This run uses the ASAP7 PDK with modified .lib files. The gates' delay, capacitance and power values were changed, so the results differ from those of the original ASAP7. The other PDK files (.lef, .gds, wire RC) are unchanged.

**config.mk**
```make
export PLATFORM = asap7
export DESIGN_NAME = game_tick_scheduler
export DESIGN_NICKNAME = d
export VERILOG_FILES = /design/src/rtl/game_tick_scheduler_pkg.sv /design/src/rtl/game_tick_scheduler_key_debouncer.sv /design/src/rtl/game_tick_scheduler.sv
export SDC_FILE = /design/constraint.sdc
export NUM_CORES = 1
export LEC_CHECK = 0
export BUFFER_PORTS_ARGS = -buffer_cell BUFx2_ASAP7_75t_R
export CORE_MARGIN = 1
export CORE_UTILIZATION = 50
export CORNER = TC
export CTS_CLUSTER_DIAMETER = 50
export CTS_CLUSTER_SIZE = 30
export DETAILED_ROUTE_END_ITERATION = 8
export GPL_ROUTABILITY_DRIVEN = 0
export HOLD_SLACK_MARGIN = 6.0
export PLACE_DENSITY = 0.8
export SYNTH_ARGS = -nofsm -noshare
export SYNTH_HDL_FRONTEND = slang
export SYNTH_SLANG_ARGS = --single-unit
export TC_NLDM_LIB_FILES = /design/modified/asap7sc7p5t_AO_RVT_TT_nldm_211120.lib /design/modified/asap7sc7p5t_INVBUF_RVT_TT_nldm_220122.lib /design/modified/asap7sc7p5t_OA_RVT_TT_nldm_211120.lib /design/modified/asap7sc7p5t_SIMPLE_RVT_TT_nldm_211120.lib /design/modified/asap7sc7p5t_SEQ_RVT_TT_nldm_220123.lib
```
**constraint.sdc**
```tcl
# times in ps, capacitances in fF
create_clock -name clk_50Mhz_in -period 1500 [get_ports clk_50Mhz_in]
set_input_delay 300 -clock clk_50Mhz_in [delete_from_list [all_inputs] [get_ports clk_50Mhz_in]]
set_output_delay 300 -clock clk_50Mhz_in [all_outputs]
set_load 5 [all_outputs]
```
**src/rtl/game_tick_scheduler_pkg.sv**
```systemverilog
// Shared types for the game tick scheduler.
// FSM state encoding and mode values.
package game_tick_scheduler_pkg;

  typedef enum logic [1:0] {
    ST_IDLE = 2'd0,
    ST_TICK = 2'd1,
    ST_BUSY = 2'd2
  } state_t;

  localparam logic MODE_AUTO = 1'b0;
  localparam logic MODE_STEP = 1'b1;

endpackage

```
**src/rtl/game_tick_scheduler_key_debouncer.sv**
```systemverilog
// Step-key synchronizer and debouncer.
// Emits one pulse per accepted press.
module key_debouncer #(
  parameter int DEBOUNCE_CYCLES = 1_000_000
) (
  input  logic clk,
  input  logic rst_n,
  input  logic key_n_in,
  output logic press_out
);

  localparam int CW = $clog2(DEBOUNCE_CYCLES + 1);

  logic [1:0]    sync;
  logic          db;
  logic [CW-1:0] cnt;
  logic          stable_hit;

  assign stable_hit = (cnt == CW'(DEBOUNCE_CYCLES - 1));

  // Key is active-low, so idle/released state is 1.
  always_ff @(posedge clk or negedge rst_n) begin
    if (!rst_n) begin
      sync      <= 2'b11;
      db        <= 1'b1;
      cnt       <= '0;
      press_out <= 1'b0;
    end else begin
      sync      <= {sync[0], key_n_in};
      press_out <= 1'b0;
      if (sync[1] == db) begin
        cnt <= '0;
      end else if (stable_hit) begin
        db        <= sync[1];
        cnt       <= '0;
        press_out <= ~sync[1];
      end else begin
        cnt <= cnt + CW'(1);
      end
    end
  end

endmodule

```
**src/rtl/game_tick_scheduler.sv**
```systemverilog
// Frame/key driven tick-enable scheduler with
// tick/done handshake, overrun and timeout status.
module game_tick_scheduler
  import game_tick_scheduler_pkg::*;
#(
  parameter int DEBOUNCE_CYCLES = 1_000_000,
  parameter int TIMEOUT_CYCLES  = 833_334,
  parameter int CNT_W           = 16
) (
  input  logic             clk_50Mhz_in,
  input  logic             reset_n_in,
  input  logic             sw1_in,
  input  logic             key_step_in,
  input  logic             frame_sync_in,
  input  logic             logic_done_in,
  input  logic             clear_status_in,
  output logic             tick_out,
  output logic             busy_out,
  output logic             mode_out,
  output logic [CNT_W-1:0] tick_count_out,
  output logic [CNT_W-1:0] overrun_count_out,
  output logic             overrun_out,
  output logic             timeout_out
);

  localparam int TW = $clog2(TIMEOUT_CYCLES + 1);

  state_t        state, state_nx;
  logic [1:0]    sw_sync, fr_sync;
  logic          fr_prev;
  logic          key_press;
  logic          pending;
  logic [TW-1:0] timer;
  logic          frame_evt, evt, mode_chg, drop;
  logic          tmr_hit, timeout_hit;

  key_debouncer #(
    .DEBOUNCE_CYCLES(DEBOUNCE_CYCLES)
  ) u_key (
    .clk      (clk_50Mhz_in),
    .rst_n    (reset_n_in),
    .key_n_in (key_step_in),
    .press_out(key_press)
  );

  assign frame_evt   = fr_sync[1] & ~fr_prev;
  assign evt         = (mode_out == MODE_AUTO) ? frame_evt : key_press;
  assign mode_chg    = (state == ST_IDLE) && (sw_sync[1] != mode_out);
  // The TICK cycle clears pending, so an event there is not a drop.
  assign drop        = evt && pending && !mode_chg && (state != ST_TICK);
  assign tmr_hit     = (timer == TW'(TIMEOUT_CYCLES - 1));
  assign timeout_hit = (state == ST_BUSY) && !logic_done_in && tmr_hit;

  always_comb begin
    state_nx = state;
    tick_out = 1'b0;
    busy_out = 1'b0;
    unique case (state)
      ST_IDLE: if (pending && !mode_chg) state_nx = ST_TICK;
      ST_TICK: begin
        tick_out = 1'b1;
        busy_out = 1'b1;
        state_nx = ST_BUSY;
      end
      ST_BUSY: begin
        busy_out = 1'b1;
        if (logic_done_in || tmr_hit) state_nx = ST_IDLE;
      end
      default: state_nx = ST_IDLE;
    endcase
  end

  always_ff @(posedge clk_50Mhz_in or negedge reset_n_in) begin
    if (!reset_n_in) begin
      state <= ST_IDLE;
    end else begin
      state <= state_nx;
    end
  end

  always_ff @(posedge clk_50Mhz_in or negedge reset_n_in) begin
    if (!reset_n_in) begin
      sw_sync        <= '0;
      fr_sync        <= '0;
      fr_prev        <= 1'b0;
      mode_out       <= MODE_AUTO;
      pending        <= 1'b0;
      timer          <= '0;
      tick_count_out <= '0;
    end else begin
      sw_sync <= {sw_sync[0], sw1_in};
      fr_sync <= {fr_sync[0], frame_sync_in};
      fr_prev <= fr_sync[1];
      if (mode_chg) begin
        mode_out <= sw_sync[1];
        pending  <= 1'b0;
      end else if (evt) begin
        pending <= 1'b1;
      end else if (state == ST_TICK) begin
        pending <= 1'b0;
      end
      if (state == ST_TICK) begin
        timer          <= '0;
        tick_count_out <= tick_count_out + CNT_W'(1);
      end else if (state == ST_BUSY) begin
        timer <= timer + TW'(1);
      end
    end
  end

  always_ff @(posedge clk_50Mhz_in or negedge reset_n_in) begin
    if (!reset_n_in) begin
      overrun_out       <= 1'b0;
      overrun_count_out <= '0;
      timeout_out       <= 1'b0;
    end else begin
      if (drop) begin
        overrun_out <= 1'b1;
        if (clear_status_in)
          overrun_count_out <= CNT_W'(1);
        else if (!(&overrun_count_out))
          overrun_count_out <= overrun_count_out + CNT_W'(1);
      end else if (clear_status_in) begin
        overrun_out       <= 1'b0;
        overrun_count_out <= '0;
      end
      if (timeout_hit)
        timeout_out <= 1'b1;
      else if (clear_status_in)
        timeout_out <= 1'b0;
    end
  end

endmodule

```
**asap7_excerpts/config.mk**
```make
# Excerpt of asap7/config.mk
# A value set with ?= is a default, which the design's own settings replace.
export DONT_USE_CELLS          = *x1p*_ASAP7* *xp*_ASAP7*
export DONT_USE_CELLS          += SDF* ICG*
export MIN_ROUTING_LAYER       ?= M2
export MIN_CLK_ROUTING_LAYER   ?= M4
export MAX_ROUTING_LAYER       ?= M7
```
**asap7_excerpts/tech.lef**
```lef
# Excerpt of asap7/lef/asap7_tech_1x_201209.lef
LAYER M2
  TYPE ROUTING ;
  DIRECTION HORIZONTAL ;
  WIDTH 0.018 ;
  PITCH 0.045 0.036 ;
END M2
LAYER M3
  TYPE ROUTING ;
  DIRECTION VERTICAL ;
  PITCH 0.036 ;
  WIDTH 0.018 ;
END M3
LAYER M4
  TYPE ROUTING ;
  DIRECTION HORIZONTAL ;
  PITCH 0.048 ;
  WIDTH 0.024 ;
END M4
LAYER M5
  TYPE ROUTING ;
  DIRECTION VERTICAL ;
  PITCH 0.048 ;
  WIDTH 0.024 ;
END M5
LAYER M6
  TYPE ROUTING ;
  DIRECTION HORIZONTAL ;
  PITCH 0.064 ;
  WIDTH 0.032 ;
END M6
LAYER M7
  TYPE ROUTING ;
  DIRECTION VERTICAL ;
  PITCH 0.064 ;
  WIDTH 0.032 ;
  TYPE ROUTING ;
  DIRECTION VERTICAL ;
END M7
# Excerpt of asap7/lef/asap7sc7p5t_28_R_1x_220121a.lef
SITE asap7sc7p5t
  CLASS CORE ;
  SIZE 0.054 BY 0.270 ;
END asap7sc7p5t
```
**asap7_excerpts/setRC.tcl**
```tcl
# Excerpt of asap7/setRC.tcl
# Resistance in kohm and capacitance in fF, per um of wire. Final timing uses extracted values instead.
set_layer_rc -layer M2 -resistance 4.62311E-02 -capacitance 1.84542E-01
set_layer_rc -layer M3 -resistance 3.63251E-02 -capacitance 1.53955E-01
set_layer_rc -layer M4 -resistance 2.03083E-02 -capacitance 1.89434E-01
set_layer_rc -layer M5 -resistance 1.93005E-02 -capacitance 1.71593E-01
set_layer_rc -layer M6 -resistance 1.18619E-02 -capacitance 1.76146E-01
set_layer_rc -layer M7 -resistance 1.25311E-02 -capacitance 1.47030E-01
set_wire_rc -signal -resistance 3.23151E-02 -capacitance 1.73323E-01
set_wire_rc -clock -resistance 5.13971E-02 -capacitance 1.44549E-01
```
**asap7_excerpts/modified/cells.lib**
```liberty
/* Modified .lib (not the original ASAP7 values) */
/* Excerpt of the modified library that the flow read. It holds, for a selection of cell families,
   the type with the most instances after synthesis of run 1. Some cells of the worst setup path
   after layout of run 1 are included. Delay tables are given for some arcs of that path, cut to the
   rows and columns near its slews and loads. The other tables are samples, cut to their first index
   points. All files have the units and conditions of the first. Other cells, attributes and tables
   are omitted. */
/* /design/modified/asap7sc7p5t_AO_RVT_TT_nldm_211120.lib (modified) */
library (asap7sc7p5t_AO_RVT_TT_nldm_211120) {
  delay_model : table_lookup;
  capacitive_load_unit (1,ff);
  leakage_power_unit : "1pW";
  time_unit : "1ps";
  voltage_unit : "1V";
  nom_voltage : 0.7;
  lu_table_template (delay_template_7x7_x1) {
    variable_1 : input_net_transition;
    variable_2 : total_output_net_capacitance;
  }
  cell (AO21x1_ASAP7_75t_R) {
    area : 0.08748;
    leakage_power () {
      value : 150.453;
    }
    pin (Y) {
      direction : output;
      function : "(A1 * A2) + (B)";
      timing () {
        related_pin : "A1";
        timing_sense : positive_unate;
        timing_type : combinational;
        cell_rise (delay_template_7x7_x1) {
          index_1 ("5, 10");
          index_2 ("0.72, 1.44, 2.88");
          values ( \
            "26.589, 31.8078, 41.2908", \
            "28.3558, 33.572, 43.0463" \
          );
        }
      }
    }
    pin (A1) {
      direction : input;
      capacitance : 0.589387;
      rise_capacitance : 0.589387;
      fall_capacitance : 0.580328;
    }
    pin (A2) {
      direction : input;
      capacitance : 0.604221;
      rise_capacitance : 0.604221;
      fall_capacitance : 0.603787;
    }
    pin (B) {
      direction : input;
      capacitance : 0.604981;
      rise_capacitance : 0.598381;
      fall_capacitance : 0.604981;
    }
  }
}
/* /design/modified/asap7sc7p5t_INVBUF_RVT_TT_nldm_220122.lib (modified) */
library (asap7sc7p5t_INVBUF_RVT_TT_nldm_211120) {
  lu_table_template (delay_template_7x7_x1) {
    variable_1 : input_net_transition;
    variable_2 : total_output_net_capacitance;
  }
  power_lut_template (power_template_7x7_x1) {
    variable_1 : input_transition_time;
    variable_2 : total_output_net_capacitance;
  }
  cell (BUFx2_ASAP7_75t_R) {
    area : 0.0729;
    leakage_power () {
      value : 139.155;
    }
    pin (Y) {
      direction : output;
      function : "A";
      timing () {
        related_pin : "A";
        timing_sense : positive_unate;
        timing_type : combinational;
        cell_fall (delay_template_7x7_x1) {
          index_1 ("40, 80, 160");
          index_2 ("1.44, 2.88, 5.76, 11.52");
          values ( \
            "47.5259, 52.4719, 60.7679, 76.0247", \
            "61.4664, 66.7952, 75.5183, 90.9397", \
            "80.7652, 86.6715, 96.0265, 111.838" \
          );
        }
      }
    }
    pin (A) {
      direction : input;
      capacitance : 0.523593;
      rise_capacitance : 0.523593;
      fall_capacitance : 0.523545;
    }
  }
  cell (INVx1_ASAP7_75t_R) {
    area : 0.04374;
    leakage_power () {
      value : 81.3425;
    }
    pin (Y) {
      direction : output;
      function : "!A";
      timing () {
        related_pin : "A";
        timing_sense : negative_unate;
        timing_type : combinational;
        cell_fall (delay_template_7x7_x1) {
          index_1 ("80, 160, 320");
          index_2 ("2.88, 5.76, 11.52");
          values ( \
            "33.1966, 47.1425, 68.0362", \
            "44.3655, 63.7283, 92.1292", \
            "58.5851, 85.3283, 124.678" \
          );
        }
      }
      internal_power () {
        related_pin : "A";
        rise_power (power_template_7x7_x1) {
          index_1 ("5, 10");
          index_2 ("0.72, 1.44, 2.88");
          values ( \
            "0.0680826, 0.0698639, 0.0710674", \
            "0.0650927, 0.0667733, 0.0672879" \
          );
        }
      }
    }
    pin (A) {
      direction : input;
      capacitance : 0.719116;
      rise_capacitance : 0.719116;
      fall_capacitance : 0.718791;
    }
  }
}
/* /design/modified/asap7sc7p5t_OA_RVT_TT_nldm_211120.lib (modified) */
library (asap7sc7p5t_OA_RVT_TT_nldm_211120) {
  lu_table_template (delay_template_7x7_x1) {
    variable_1 : input_net_transition;
    variable_2 : total_output_net_capacitance;
  }
  cell (OA211x2_ASAP7_75t_R) {
    area : 0.11664;
    leakage_power () {
      value : 316.892;
    }
    pin (Y) {
      direction : output;
      function : "(A1 * B * C) + (A2 * B * C)";
      timing () {
        related_pin : "A1";
        timing_sense : positive_unate;
        timing_type : combinational;
        cell_rise (delay_template_7x7_x1) {
          index_1 ("5, 10");
          index_2 ("1.44, 2.88");
          values ( \
            "30.9985, 35.9318", \
            "32.6588, 37.5983" \
          );
        }
      }
    }
    pin (A1) {
      direction : input;
      capacitance : 0.419759;
      rise_capacitance : 0.415486;
      fall_capacitance : 0.419759;
    }
    pin (A2) {
      direction : input;
      capacitance : 0.444541;
      rise_capacitance : 0.44432;
      fall_capacitance : 0.444541;
    }
    pin (B) {
      direction : input;
      capacitance : 0.338678;
      rise_capacitance : 0.338678;
      fall_capacitance : 0.333292;
    }
    pin (C) {
      direction : input;
      capacitance : 0.34783;
      rise_capacitance : 0.34783;
      fall_capacitance : 0.340436;
    }
  }
}
/* /design/modified/asap7sc7p5t_SIMPLE_RVT_TT_nldm_211120.lib (modified) */
library (asap7sc7p5t_SIMPLE_RVT_TT_nldm_211120) {
  lu_table_template (delay_template_7x7_x1) {
    variable_1 : input_net_transition;
    variable_2 : total_output_net_capacitance;
  }
  power_lut_template (power_template_7x7_x1) {
    variable_1 : input_transition_time;
    variable_2 : total_output_net_capacitance;
  }
  cell (AND3x1_ASAP7_75t_R) {
    area : 0.08748;
    leakage_power () {
      value : 160.208;
    }
    pin (Y) {
      direction : output;
      function : "(A * B * C)";
      timing () {
        related_pin : "A";
        timing_sense : positive_unate;
        timing_type : combinational;
        cell_rise (delay_template_7x7_x1) {
          index_1 ("5, 10, 20");
          index_2 ("0.72, 1.44, 2.88");
          values ( \
            "33.7309, 39.5558, 49.5175", \
            "35.7265, 41.6242, 51.4714", \
            "40.1403, 45.8684, 55.8127" \
          );
        }
      }
    }
    pin (A) {
      direction : input;
      capacitance : 0.648731;
      rise_capacitance : 0.648012;
      fall_capacitance : 0.648731;
    }
    pin (B) {
      direction : input;
      capacitance : 0.608317;
      rise_capacitance : 0.608317;
      fall_capacitance : 0.595211;
    }
    pin (C) {
      direction : input;
      capacitance : 0.607519;
      rise_capacitance : 0.607519;
      fall_capacitance : 0.593205;
    }
  }
  cell (NAND2x1_ASAP7_75t_R) {
    area : 0.08748;
    leakage_power () {
      value : 104.008;
    }
    pin (Y) {
      direction : output;
      function : "(!A) + (!B)";
      timing () {
        related_pin : "B";
        timing_sense : negative_unate;
        timing_type : combinational;
        cell_rise (delay_template_7x7_x1) {
          index_1 ("20, 40, 80, 160");
          index_2 ("5.76, 11.52");
          values ( \
            "38.9315, 65.079", \
            "47.6705, 73.6461", \
            "63.706, 90.5033", \
            "87.9161, 123.404" \
          );
        }
      }
    }
    pin (A) {
      direction : input;
      capacitance : 0.881263;
      rise_capacitance : 0.881263;
      fall_capacitance : 0.849034;
    }
    pin (B) {
      direction : input;
      capacitance : 0.881395;
      rise_capacitance : 0.88007;
      fall_capacitance : 0.881395;
    }
  }
  cell (NOR2x1_ASAP7_75t_R) {
    area : 0.08748;
    leakage_power () {
      value : 101.758;
    }
    pin (Y) {
      direction : output;
      function : "(!A * !B)";
      timing () {
        related_pin : "A";
        timing_sense : negative_unate;
        timing_type : combinational;
        cell_rise (delay_template_7x7_x1) {
          index_1 ("5, 10, 20");
          index_2 ("0.72, 1.44, 2.88");
          values ( \
            "9.4011, 12.243, 17.8417", \
            "10.9242, 13.7885, 19.4163", \
            "13.3423, 16.5296, 22.1876" \
          );
        }
      }
    }
    pin (A) {
      direction : input;
      capacitance : 1.07146;
      rise_capacitance : 1.03121;
      fall_capacitance : 1.07146;
    }
    pin (B) {
      direction : input;
      capacitance : 1.08838;
      rise_capacitance : 1.08838;
      fall_capacitance : 1.08574;
    }
  }
  cell (OR3x1_ASAP7_75t_R) {
    area : 0.08748;
    leakage_power () {
      value : 176.828;
    }
    pin (Y) {
      direction : output;
      function : "(A) + (B) + (C)";
      timing () {
        related_pin : "A";
        timing_sense : positive_unate;
        timing_type : combinational;
        cell_rise (delay_template_7x7_x1) {
          index_1 ("5, 10, 20");
          index_2 ("0.72, 1.44");
          values ( \
            "21.4206, 26.3476", \
            "24.1184, 29.0362", \
            "28.7472, 33.6769" \
          );
        }
      }
    }
    pin (A) {
      direction : input;
      capacitance : 0.68615;
      rise_capacitance : 0.68615;
      fall_capacitance : 0.683718;
    }
    pin (B) {
      direction : input;
      capacitance : 0.641552;
      rise_capacitance : 0.628422;
      fall_capacitance : 0.641552;
    }
    pin (C) {
      direction : input;
      capacitance : 0.641884;
      rise_capacitance : 0.627529;
      fall_capacitance : 0.641884;
    }
  }
  cell (TIEHIx1_ASAP7_75t_R) {
    area : 0.04374;
    leakage_power () {
      value : 1.51692;
    }
    pin (H) {
      direction : output;
      function : "1";
    }
  }
  cell (XNOR2x2_ASAP7_75t_R) {
    area : 0.16038;
    leakage_power () {
      value : 491.997;
    }
    pin (Y) {
      direction : output;
      function : "(A * B) + (!A * !B)";
      timing () {
        related_pin : "A";
        timing_sense : positive_unate;
        timing_type : combinational;
        when : "B";
        cell_rise (delay_template_7x7_x1) {
          index_1 ("5, 10");
          index_2 ("1.44, 2.88");
          values ( \
            "27.2598, 31.8603", \
            "28.6971, 33.297" \
          );
        }
      }
      internal_power () {
        related_pin : "B";
        when : "!A";
        rise_power (power_template_7x7_x1) {
          index_1 ("5, 10");
          index_2 ("1.44, 2.88");
          values ( \
            "0.406444, 0.412949", \
            "0.403158, 0.409393" \
          );
        }
      }
    }
    pin (A) {
      direction : input;
      capacitance : 0.885116;
      rise_capacitance : 0.881238;
      fall_capacitance : 0.885116;
    }
    pin (B) {
      direction : input;
      capacitance : 0.855717;
      rise_capacitance : 0.855717;
      fall_capacitance : 0.760551;
    }
  }
}
/* /design/modified/asap7sc7p5t_SEQ_RVT_TT_nldm_220123.lib (modified) */
library (asap7sc7p5t_SEQ_RVT_TT_nldm_220123) {
  lu_table_template (delay_template_7x7) {
    variable_1 : input_net_transition;
    variable_2 : total_output_net_capacitance;
  }
  power_lut_template (passive_power_template_7x1) {
    variable_1 : input_transition_time;
  }
  cell (DFFASRHQNx1_ASAP7_75t_R) {
    area : 0.37908;
    leakage_power () {
      value : 617.508;
    }
    pin (QN) {
      direction : output;
      function : "IQN";
      timing () {
        related_pin : "CLK";
        timing_sense : non_unate;
        timing_type : rising_edge;
        cell_rise (delay_template_7x7) {
          index_1 ("40, 80, 160");
          index_2 ("2.88, 5.76, 11.52, 23.04");
          values ( \
            "86.2615, 102.344, 130.017, 182.462", \
            "95.2704, 111.352, 139.046, 191.456", \
            "107.507, 123.592, 151.23, 203.646" \
          );
        }
      }
    }
    pin (CLK) {
      direction : input;
      capacitance : 0.509189;
      rise_capacitance : 0.509189;
      fall_capacitance : 0.507206;
      internal_power () {
        when : "(!D * !RESETN * !SETN * !QN)";
        rise_power (passive_power_template_7x1) {
          index_1 ("5, 10, 20");
          values ( \
            "0.218951, 0.216569, 0.212567" \
          );
        }
      }
    }
    pin (D) {
      direction : input;
      capacitance : 0.617847;
      rise_capacitance : 0.617847;
      fall_capacitance : 0.614631;
    }
    pin (RESETN) {
      direction : input;
      capacitance : 0.813769;
      rise_capacitance : 0.813769;
      fall_capacitance : 0.811056;
    }
    pin (SETN) {
      direction : input;
      capacitance : 1.1874;
      rise_capacitance : 1.18496;
      fall_capacitance : 1.1874;
    }
    ff (IQN,IQNN) {
      clear : "!SETN";
      clocked_on : "CLK";
      next_state : "!D";
      preset : "!RESETN";
    }
  }
}
```
The following results are with the modified .lib, not the original.
* The excerpt's cells in the synthesized netlist of run 1
** Instances and area
- DFFASRHQNx1 :: count 87, area of all instances 32.980 um^2
- INVx1 :: count 80, area of all instances 3.499 um^2
- NOR2x1 :: count 30, area of all instances 2.624 um^2
- OR3x1 :: count 30, area of all instances 2.624 um^2
- AND3x1 :: count 28, area of all instances 2.449 um^2
- AO21x1 :: count 28, area of all instances 2.449 um^2
- NAND2x1 :: count 23, area of all instances 2.012 um^2
- XNOR2x2 :: count 18, area of all instances 2.887 um^2
- OA211x2 :: count 11, area of all instances 1.283 um^2
- BUFx2 :: count 10, area of all instances 0.729 um^2
- TIEHIx1 :: count 1, area of all instances 0.044 um^2
- other types (20) :: count 102, area of all instances 11.154 um^2
- total :: count 448, area of all instances 64.735 um^2

* Worst setup path after layout of run 1, arc by arc
With extracted wires. A load is pins plus wire; the timer also models wire resistance, so a delay can differ from the table's value at that load.
** Start of the path
- Kind :: register to output
- Clock arrival at the launching flip-flop :: 111.6 ps
** Arcs
- DFFASRHQNx1 :: timing arc CLK to QN, edges rise to rise, wire delay to the input 0.0 ps, input transition 46.1 ps, fanout 13, load 9.83 fF, arc delay 122.6 ps
- INVx1 :: timing arc A to Y, edges rise to fall, wire delay to the input 1.4 ps, input transition 115.9 ps, fanout 8, load 5.52 fF, arc delay 53.0 ps
- NAND2x1 :: timing arc B to Y, edges fall to rise, wire delay to the input 0.5 ps, input transition 63.8 ps, fanout 18, load 11.18 fF, arc delay 80.5 ps
- INVx1 :: timing arc A to Y, edges rise to fall, wire delay to the input 0.8 ps, input transition 137.1 ps, fanout 5, load 3.50 fF, arc delay 44.8 ps
- BUFx2 :: timing arc A to Y, edges fall to fall, wire delay to the input 0.4 ps, input transition 54.3 ps, fanout 1, load 5.50 fF, arc delay 64.7 ps
** At the end point
- Arrival time :: 481.3 ps
- Data required time :: 1200.0 ps
- Setup slack :: 718.7 ps

The following results are with the modified .lib, not the original.
==> results of run 1 <==
==> cell usage after synthesis, types with 4 or more instances <==
| library cell | number |
|---|---|
| AND2x2_ASAP7_75t_R | 6 |
| AND3x1_ASAP7_75t_R | 28 |
| AND4x1_ASAP7_75t_R | 8 |
| AO21x1_ASAP7_75t_R | 28 |
| AO32x1_ASAP7_75t_R | 7 |
| AOI21x1_ASAP7_75t_R | 4 |
| BUFx2_ASAP7_75t_R | 10 |
| DFFASRHQNx1_ASAP7_75t_R | 87 |
| INVx1_ASAP7_75t_R | 80 |
| NAND2x1_ASAP7_75t_R | 23 |
| NOR2x1_ASAP7_75t_R | 30 |
| OA211x2_ASAP7_75t_R | 11 |
| OA21x2_ASAP7_75t_R | 5 |
| OAI21x1_ASAP7_75t_R | 7 |
| OR2x2_ASAP7_75t_R | 14 |
| OR3x1_ASAP7_75t_R | 30 |
| OR4x1_ASAP7_75t_R | 21 |
| OR5x1_ASAP7_75t_R | 12 |
| XNOR2x2_ASAP7_75t_R | 18 |
==> flip-flops by register name, indices dropped and copies added (netlist names), 2 cells and up <==
name               count
state                  2
u_key.sync             2
fr_sync                2
u_key.cnt             20
overrun_count_out     16
timer                 20
tick_count_out        16
sw_sync                2
==> worst max-delay path, cell delays in order, from the launching register on <==
cell                     delay, ps
DFFASRHQNx1_ASAP7_75t_R        123
INVx1_ASAP7_75t_R               53
NAND2x1_ASAP7_75t_R             80
INVx1_ASAP7_75t_R               45
BUFx2_ASAP7_75t_R               65
==> final cells by class <==
class,count,area [um^2]
Clock buffer,9,0.919
Clock inverter,7,0.569
Fill cell,636,51.2
Inverter,80,3.50
Multi-Input combinational cell,266,27.0
Sequential cell,87,33.0
Tap cell,82,2.39
Tie cell,87,3.81
Timing Repair Buffer,44,3.25
==> metrics by stage <==
stage	cells	power, uW	hold WS [ps]	cell area [um^2]	setup slack (ps)
floorplan	534	72.2	53.7	68.5	935
global placement	646	77.7	54.4	72.9	855
detailed placement	646	78.2	54.5	72.9	850
CTS	662	113	45.7	74.4	720
global route	662	118	46.3	74.4	693
finish	662	113	43.2	74.4	719
==> logic make-up after synthesis <==
kind of cell,share of synthesized area
AO/OA/AOI/OAI,0.108
XOR/XNOR,0.0520
buffers and inverters,0.0734
flip-flops,0.509
other,0.000676
AND/OR/NAND/NOR,0.257
==> power by group through the flow <==
stage	sequential (uW)	combinational [uW]	clock, uW
after floorplan	43.8	28.4	0
after global placement	47.6	30.1	0
after detailed placement	47.9	30.3	0
after CTS	46.5	30.5	36.3
after global routing	47.1	31.9	38.6
final	46.6	30.4	35.6
==> routing by layer <==
| layer | up-vias | GRT usage |
|---|---|---|
| M1 | 1676 | - |
| M2 | 2453 | 0.179 |
| M3 | 265 | 0.158 |
| M4 | 31 | 0.0312 |
| M5 | 0 | 0.0207 |
| M6 | 0 | 0 |
| M7 | - | 0 |
==> path summary, 6_finish.rpt <==
path | cells past startpoint | start | slack (ps) | end
setup / recovery | 4 | state[0]$_DFFE_PN0P_ | 719 | tick_out
hold / removal | 1 | fr_sync[0]$_DFF_PN0_ | 43 | fr_sync[1]$_DFF_PN0_
setup reg to reg | 5 | overrun_count_out[0]$_DFFE_PN0P_ | 914 | overrun_count_out[9]$_DFFE_PN0P_
hold reg to reg | 1 | fr_sync[0]$_DFF_PN0_ | 43 | fr_sync[1]$_DFF_PN0_
max in group asynchronous | 2 | reset_n_in | 1018 | u_key.sync[1]$_DFF_PN1_
min in group asynchronous | 1 | reset_n_in | 232 | overrun_count_out[8]$_DFFE_PN0P_
==> impl_metrics.toml, run 1 <==
[layout]
layout.core_utilization = 0.592
final_cell_mix = "87 x DFFASRHQNx1_ASAP7_75t_R, 87 x TIEHIx1_ASAP7_75t_R, 80 x INVx1_ASAP7_75t_R, 42 x BUFx2_ASAP7_75t_R"
layout.nets = 582
insertedDiodeCount = 0
area.growth.synth_to_final_pct = 14.9
fraction_of_final_layout_cells_sized_beyond_drive_strength_1 = 0.214

[timing]
setup-tns-final_ps = 0
setup_violation_total_in_the_final_timing_report = 0
maxSlewViolCount = 0
fin_crit_sh = 0.521
min_period_ps = 781
rsz_0062_raised_after_global_routing = "false"
report.final.hold_viol_count = 0
relSlewSlack = 0.168
clock.fmax_mhz = 1280
worst-slew-pin-transition_ps = 266
finalClockSkew_ps = 9.31

[global_route]
gr-total-overflow = 0
first_global_vias = 4068
grt_max_degree = 53
grt_pass1_wl_um = 1860
groute.usage.overall = 0.0790

[critical_path]
crit_type = "flip-flop to output pin"
crit_fanout = 18
cp_data_arrival_time_ps = 481
kind_of_end_point_of_the_critical_path = "output pin"
worst_ep_required_time_ps = 1200
cp-start-kind = "flip-flop"

[floorplan]
die_width_um = 13.4
ioPinCount = 44
die_h_um = 13.4
floorplan.rows = 41
dieArea_um2 = 179
fp.coreArea_um2 = 126
starting_density = 0.516

[clock_tree]
post_cts.repair.setup_buffers = 0
clock_sink_count = 87
cts-root-buf = "BUFx4_ASAP7_75t_R"
maximum_buffer_depth_of_the_clock_tree = 2
clock_tree.htree_level_count = 3
clock_pin_slew_worst_setup_and_hold_paths_ps = 46
insertion_delay_ps = 112
cts-hold-fix-buffers = 0
cts_bufs_inserted = 9
cts-resized-gates = 0
cts_tree = "built"

[drt]
vias_per_cell = 6.68
highest-signal-layer = "M5"
count_of_vias_placed_by_the_detailed_router = 4425
drt-wirelength-per-cell_um = 1.66
dr.pass1.iters = 4
detail_route.wirelength_um = 1100
drc_errors = 0
wl_m2_um = 403
drt.antenna.violating_nets = 0
wl_m4_um = 110
wl_m3_um = 555
drt_iter0_drc = 144

[power_and_ir_drop]
p_leak_uw = 0.0864
share_of_total_power_consumed_by_net_switching = 0.492
clock_power_share = 0.316
combPwrFrac = 0.270
power.ir.vdd_worst_uv = 588
p_seq_frac = 0.414
power_switching_uw = 55.4
power.internal_uw = 57.1
power_density_nw_per_um2 = 1510

[synth]
synth-seq-cells = 87
post-synth-top-area-fraction = 0.509
netlist-cell-type-count = 31
postSynth.topFlopCell = "DFFASRHQNx1_ASAP7_75t_R"
synth_top_cells_by_area = "DFFASRHQNx1_ASAP7_75t_R 51%, INVx1_ASAP7_75t_R 5.4%, XNOR2x2_ASAP7_75t_R 4.5%, NOR2x1_ASAP7_75t_R 4.1%, OR3x1_ASAP7_75t_R 4.1%"
async_reset_ff_frac = 1.00
portion_of_the_post_synthesis_area_used_by_sequential_elements = 0.509
yosysWarningCount = 1
synth_area_leader_cell = "DFFASRHQNx1_ASAP7_75t_R"
synthCells = 448
synth.avg_cell_area_um2 = 0.144
synth.cell_area_um2 = 64.7

[status]
status = "finished, final reports clean"

[job]
max_cap_viol_count = 0

[place]
dpl.hpwl_um = 807
io_buffers = 43

[hold_path]
hp-class = "flip-flop to flip-flop"
Note: power is estimated with default switching activity, not from simulation.
==> run 2: changes to the inputs <==
- ABC_AREA: unset -> 1
- PLACE_DENSITY: 0.8 -> 0.79
- clock period: 1500 -> 813 ps (I/O delays scaled with it)
The following results are with the modified .lib, not the original.
==> run 2 against run 1 <==
  * Combinational power increased by 140%
  * Clock-buffer cell count increased by 1
  * Sequential share of layout area decreased by 7.7 points
  * Via count increased by 14%
  * Clock skew decreased by 0.071 ps
  * Core utilization decreased by 1.6 points
  * Non-clock buffer count increased by 1
  * Wire length increased by 15%
  * Cell area increased by 21%
  * Synthesized area increased by 23%
  * Clock power increased by 100%
  * Critical path type unchanged
  * Largest power group unchanged
==> impl_metrics.toml, run 2 <==
[drt]
detail_route.wirelength_um = 1260
vias_per_cell = 6.20
count_of_vias_placed_by_the_detailed_router = 5062
drt-wirelength-per-cell_um = 1.54
drc_errors = 0
drt.antenna.violating_nets = 0
drt_iter0_drc = 85
dr.pass1.iters = 3

[timing]
worst-slew-pin-transition_ps = 199
finalHoldWorstSlack_ps = 50.2
clock.fmax_mhz = 1750
relSlewSlack = 0.379
report.final.hold_viol_count = 0
rsz_0062_raised_after_global_routing = "false"
finalClockSkew_ps = 9.24
min_period_ps = 571
setup_violation_total_in_the_final_timing_report = 0
fin_crit_sh = 0.702
setup-tns-final_ps = 0
maxSlewViolCount = 0

[synth]
synth.avg_cell_area_um2 = 0.135
yosysWarningCount = 1
synthCells = 592
portion_of_the_post_synthesis_area_used_by_sequential_elements = 0.413
async_reset_ff_frac = 1.00
synth.cell_area_um2 = 79.9
synth_area_leader_cell = "DFFASRHQNx1_ASAP7_75t_R"
synth.cells.most_frequent = "105 x INVx1_ASAP7_75t_R, 101 x NOR2x1_ASAP7_75t_R, 94 x NAND2x1_ASAP7_75t_R, 87 x DFFASRHQNx1_ASAP7_75t_R, 43 x OAI21x1_ASAP7_75t_R"
postSynth.topFlopCell = "DFFASRHQNx1_ASAP7_75t_R"
synth_most_common_cell = "INVx1_ASAP7_75t_R"
post-synth-top-area-fraction = 0.413
synth_top_cells_by_area = "DFFASRHQNx1_ASAP7_75t_R 41%, NOR2x1_ASAP7_75t_R 11%, NAND2x1_ASAP7_75t_R 10%, OAI21x1_ASAP7_75t_R 6.3%, INVx1_ASAP7_75t_R 5.8%"
synth-seq-cells = 87
netlist-cell-type-count = 28

[layout]
insertedDiodeCount = 0
area.growth.synth_to_final_pct = 12.7
final_common_cell = "INVx1_ASAP7_75t_R"
nFillCells = 784
top_regs = "timer x20, u_key.cnt x20"
fin_cells = 817
layout.nets = 727
fraction_of_final_layout_cells_sized_beyond_drive_strength_1 = 0.156
final_cell_mix = "105 x INVx1_ASAP7_75t_R, 101 x NOR2x1_ASAP7_75t_R, 94 x NAND2x1_ASAP7_75t_R, 87 x DFFASRHQNx1_ASAP7_75t_R, 87 x TIEHIx1_ASAP7_75t_R"

[critical_path]
cp.buffers_inverters = 4
cp_slowest_cell = "DFFASRHQNx1_ASAP7_75t_R"
crit_fanout = 10
crit_family = "flip-flops"
crit_type = "flip-flop to output pin"
critical_path.max_stage_delay_ps = 128
worst_ep_required_time_ps = 650
kind_of_end_point_of_the_critical_path = "output pin"
cp-start-kind = "flip-flop"
timing.critical_path.cells = "INVx6, NAND2x2, INVx2, NOR2x1, INVx1, BUFx2"
cp_data_arrival_time_ps = 409

[clock_tree]
cts-hold-fix-buffers = 0
insertion_delay_ps = 112
post_cts.repair.setup_buffers = 0
clock_tree.htree_level_count = 3
cts-resized-gates = 0
clock_pin_slew_worst_setup_and_hold_paths_ps = 50
maximum_buffer_depth_of_the_clock_tree = 2
cts_tree = "built"
cts_bufs_inserted = 9
clock_sink_count = 87
cts-root-buf = "BUFx4_ASAP7_75t_R"

[floorplan]
starting_density = 0.511
dieArea_um2 = 214
die_width_um = 14.6
die_h_um = 14.6
floorplan.rows = 46
ioPinCount = 44
fp.coreArea_um2 = 156

[global_route]
grt_util_m3 = 0.156
groute.usage.overall = 0.0756
gr-total-overflow = 0
first_global_vias = 4811
grt-busiest-layer = "M2"
grt_max_degree = 40
grt_util_m4 = 0.0214
grt_pass1_wl_um = 2150
grt_use_m2 = 0.170

[place]
io_buffers = 43
dpl.hpwl_um = 981
placed_cells_incl_taps = 801

[power_and_ir_drop]
power_density_nw_per_um2 = 2560
p_leak_uw = 0.0938
power.ir.vdd_worst_uv = 1200

[hold_path]
hp-class = "flip-flop to flip-flop"

[job]
max_cap_viol_count = 0

[status]
status = "finished, final reports clean"
## run 2: changes by cell type in the layout (fill, tap and decap cells not counted), moves of 12 or more
cell and delta:
OAI21x1_ASAP7_75t_R +36, OR5x1_ASAP7_75t_R -12, OR4x1_ASAP7_75t_R -21, INVx1_ASAP7_75t_R +25, NAND3x1_ASAP7_75t_R +22, OR3x1_ASAP7_75t_R -25
NOR3x1_ASAP7_75t_R +19, OR2x2_ASAP7_75t_R -14, NAND2x1_ASAP7_75t_R +71, XOR2x2_ASAP7_75t_R +18, XNOR2x2_ASAP7_75t_R -16, NOR2x1_ASAP7_75t_R +71
## run 2: through the flow
| stage | worst slack [ps] | utilization | power [uW] | cell area [um^2] |
|---|---|---|---|---|
| global placement | 378 | 0.566 | 161 | 88.4 |
| global route | 224 | 0.576 | 240 | 90.0 |
| detailed placement | 372 | 0.566 | 162 | 88.4 |
| finish | 242 | 0.576 | 231 | 90.0 |
| CTS | 242 | 0.576 | 232 | 90.0 |
| floorplan | 431 | - | 148 | 83.6 |
## run 2: routing by layer
metal	share of wire	wire length [um]
M7	0	0
M4	0.090	113
M6	0	0
M5	0.022	28
M3	0.51	637
M2	0.38	481
## run 2: power by group
part	switching [uW]	internal (uW)	total, uW
registers	12.2	73.8	86.0
logic	52.9	20.7	73.6
clock network	52.2	18.9	71.1
total	117	113	231
## run 2: worst paths after layout
| check | end | slack [ps] | start | depth (start not counted) |
|---|---|---|---|---|
| max | busy_out | 242 | state[1]$_DFFE_PN0P_ | 6 |
| min | fr_sync[1]$_DFF_PN0_ | 50 | fr_sync[0]$_DFF_PN0_ | 1 |
| max reg2reg | tick_count_out[9]$_DFFE_PN0P_ | 436 | state[1]$_DFFE_PN0P_ | 8 |
| min reg2reg | fr_sync[1]$_DFF_PN0_ | 50 | fr_sync[0]$_DFF_PN0_ | 1 |
| max in group asynchronous | tick_count_out[0]$_DFFE_PN0P_ | 545 | reset_n_in | 2 |
| min in group asynchronous | overrun_count_out[14]$_DFFE_PN0P_ | 77 | reset_n_in | 1 |
## run 2: area by class of cell
type	instances	area [um^2]	area share
inverters	108	4.83	0.0536
repair buffers	45	3.34	0.0371
well taps	92	2.68	0.0298
clock inverters	6	0.612	0.00680
flip-flops and latches	87	33.0	0.366
clock buffers	10	0.991	0.0110
multi-input cells	382	40.8	0.453
tie cells	87	3.81	0.0423
## run 2: cells by family (layout without fill, tap and decap cells)
family,Yosys count,in the layout,share of synthesized area
compound gates,82,82,0.112
other cells,1,87,0.000548
xor+xnor,24,24,0.0484
simple gates,276,276,0.351
flops,87,87,0.413
buf+inv,122,169,0.0756
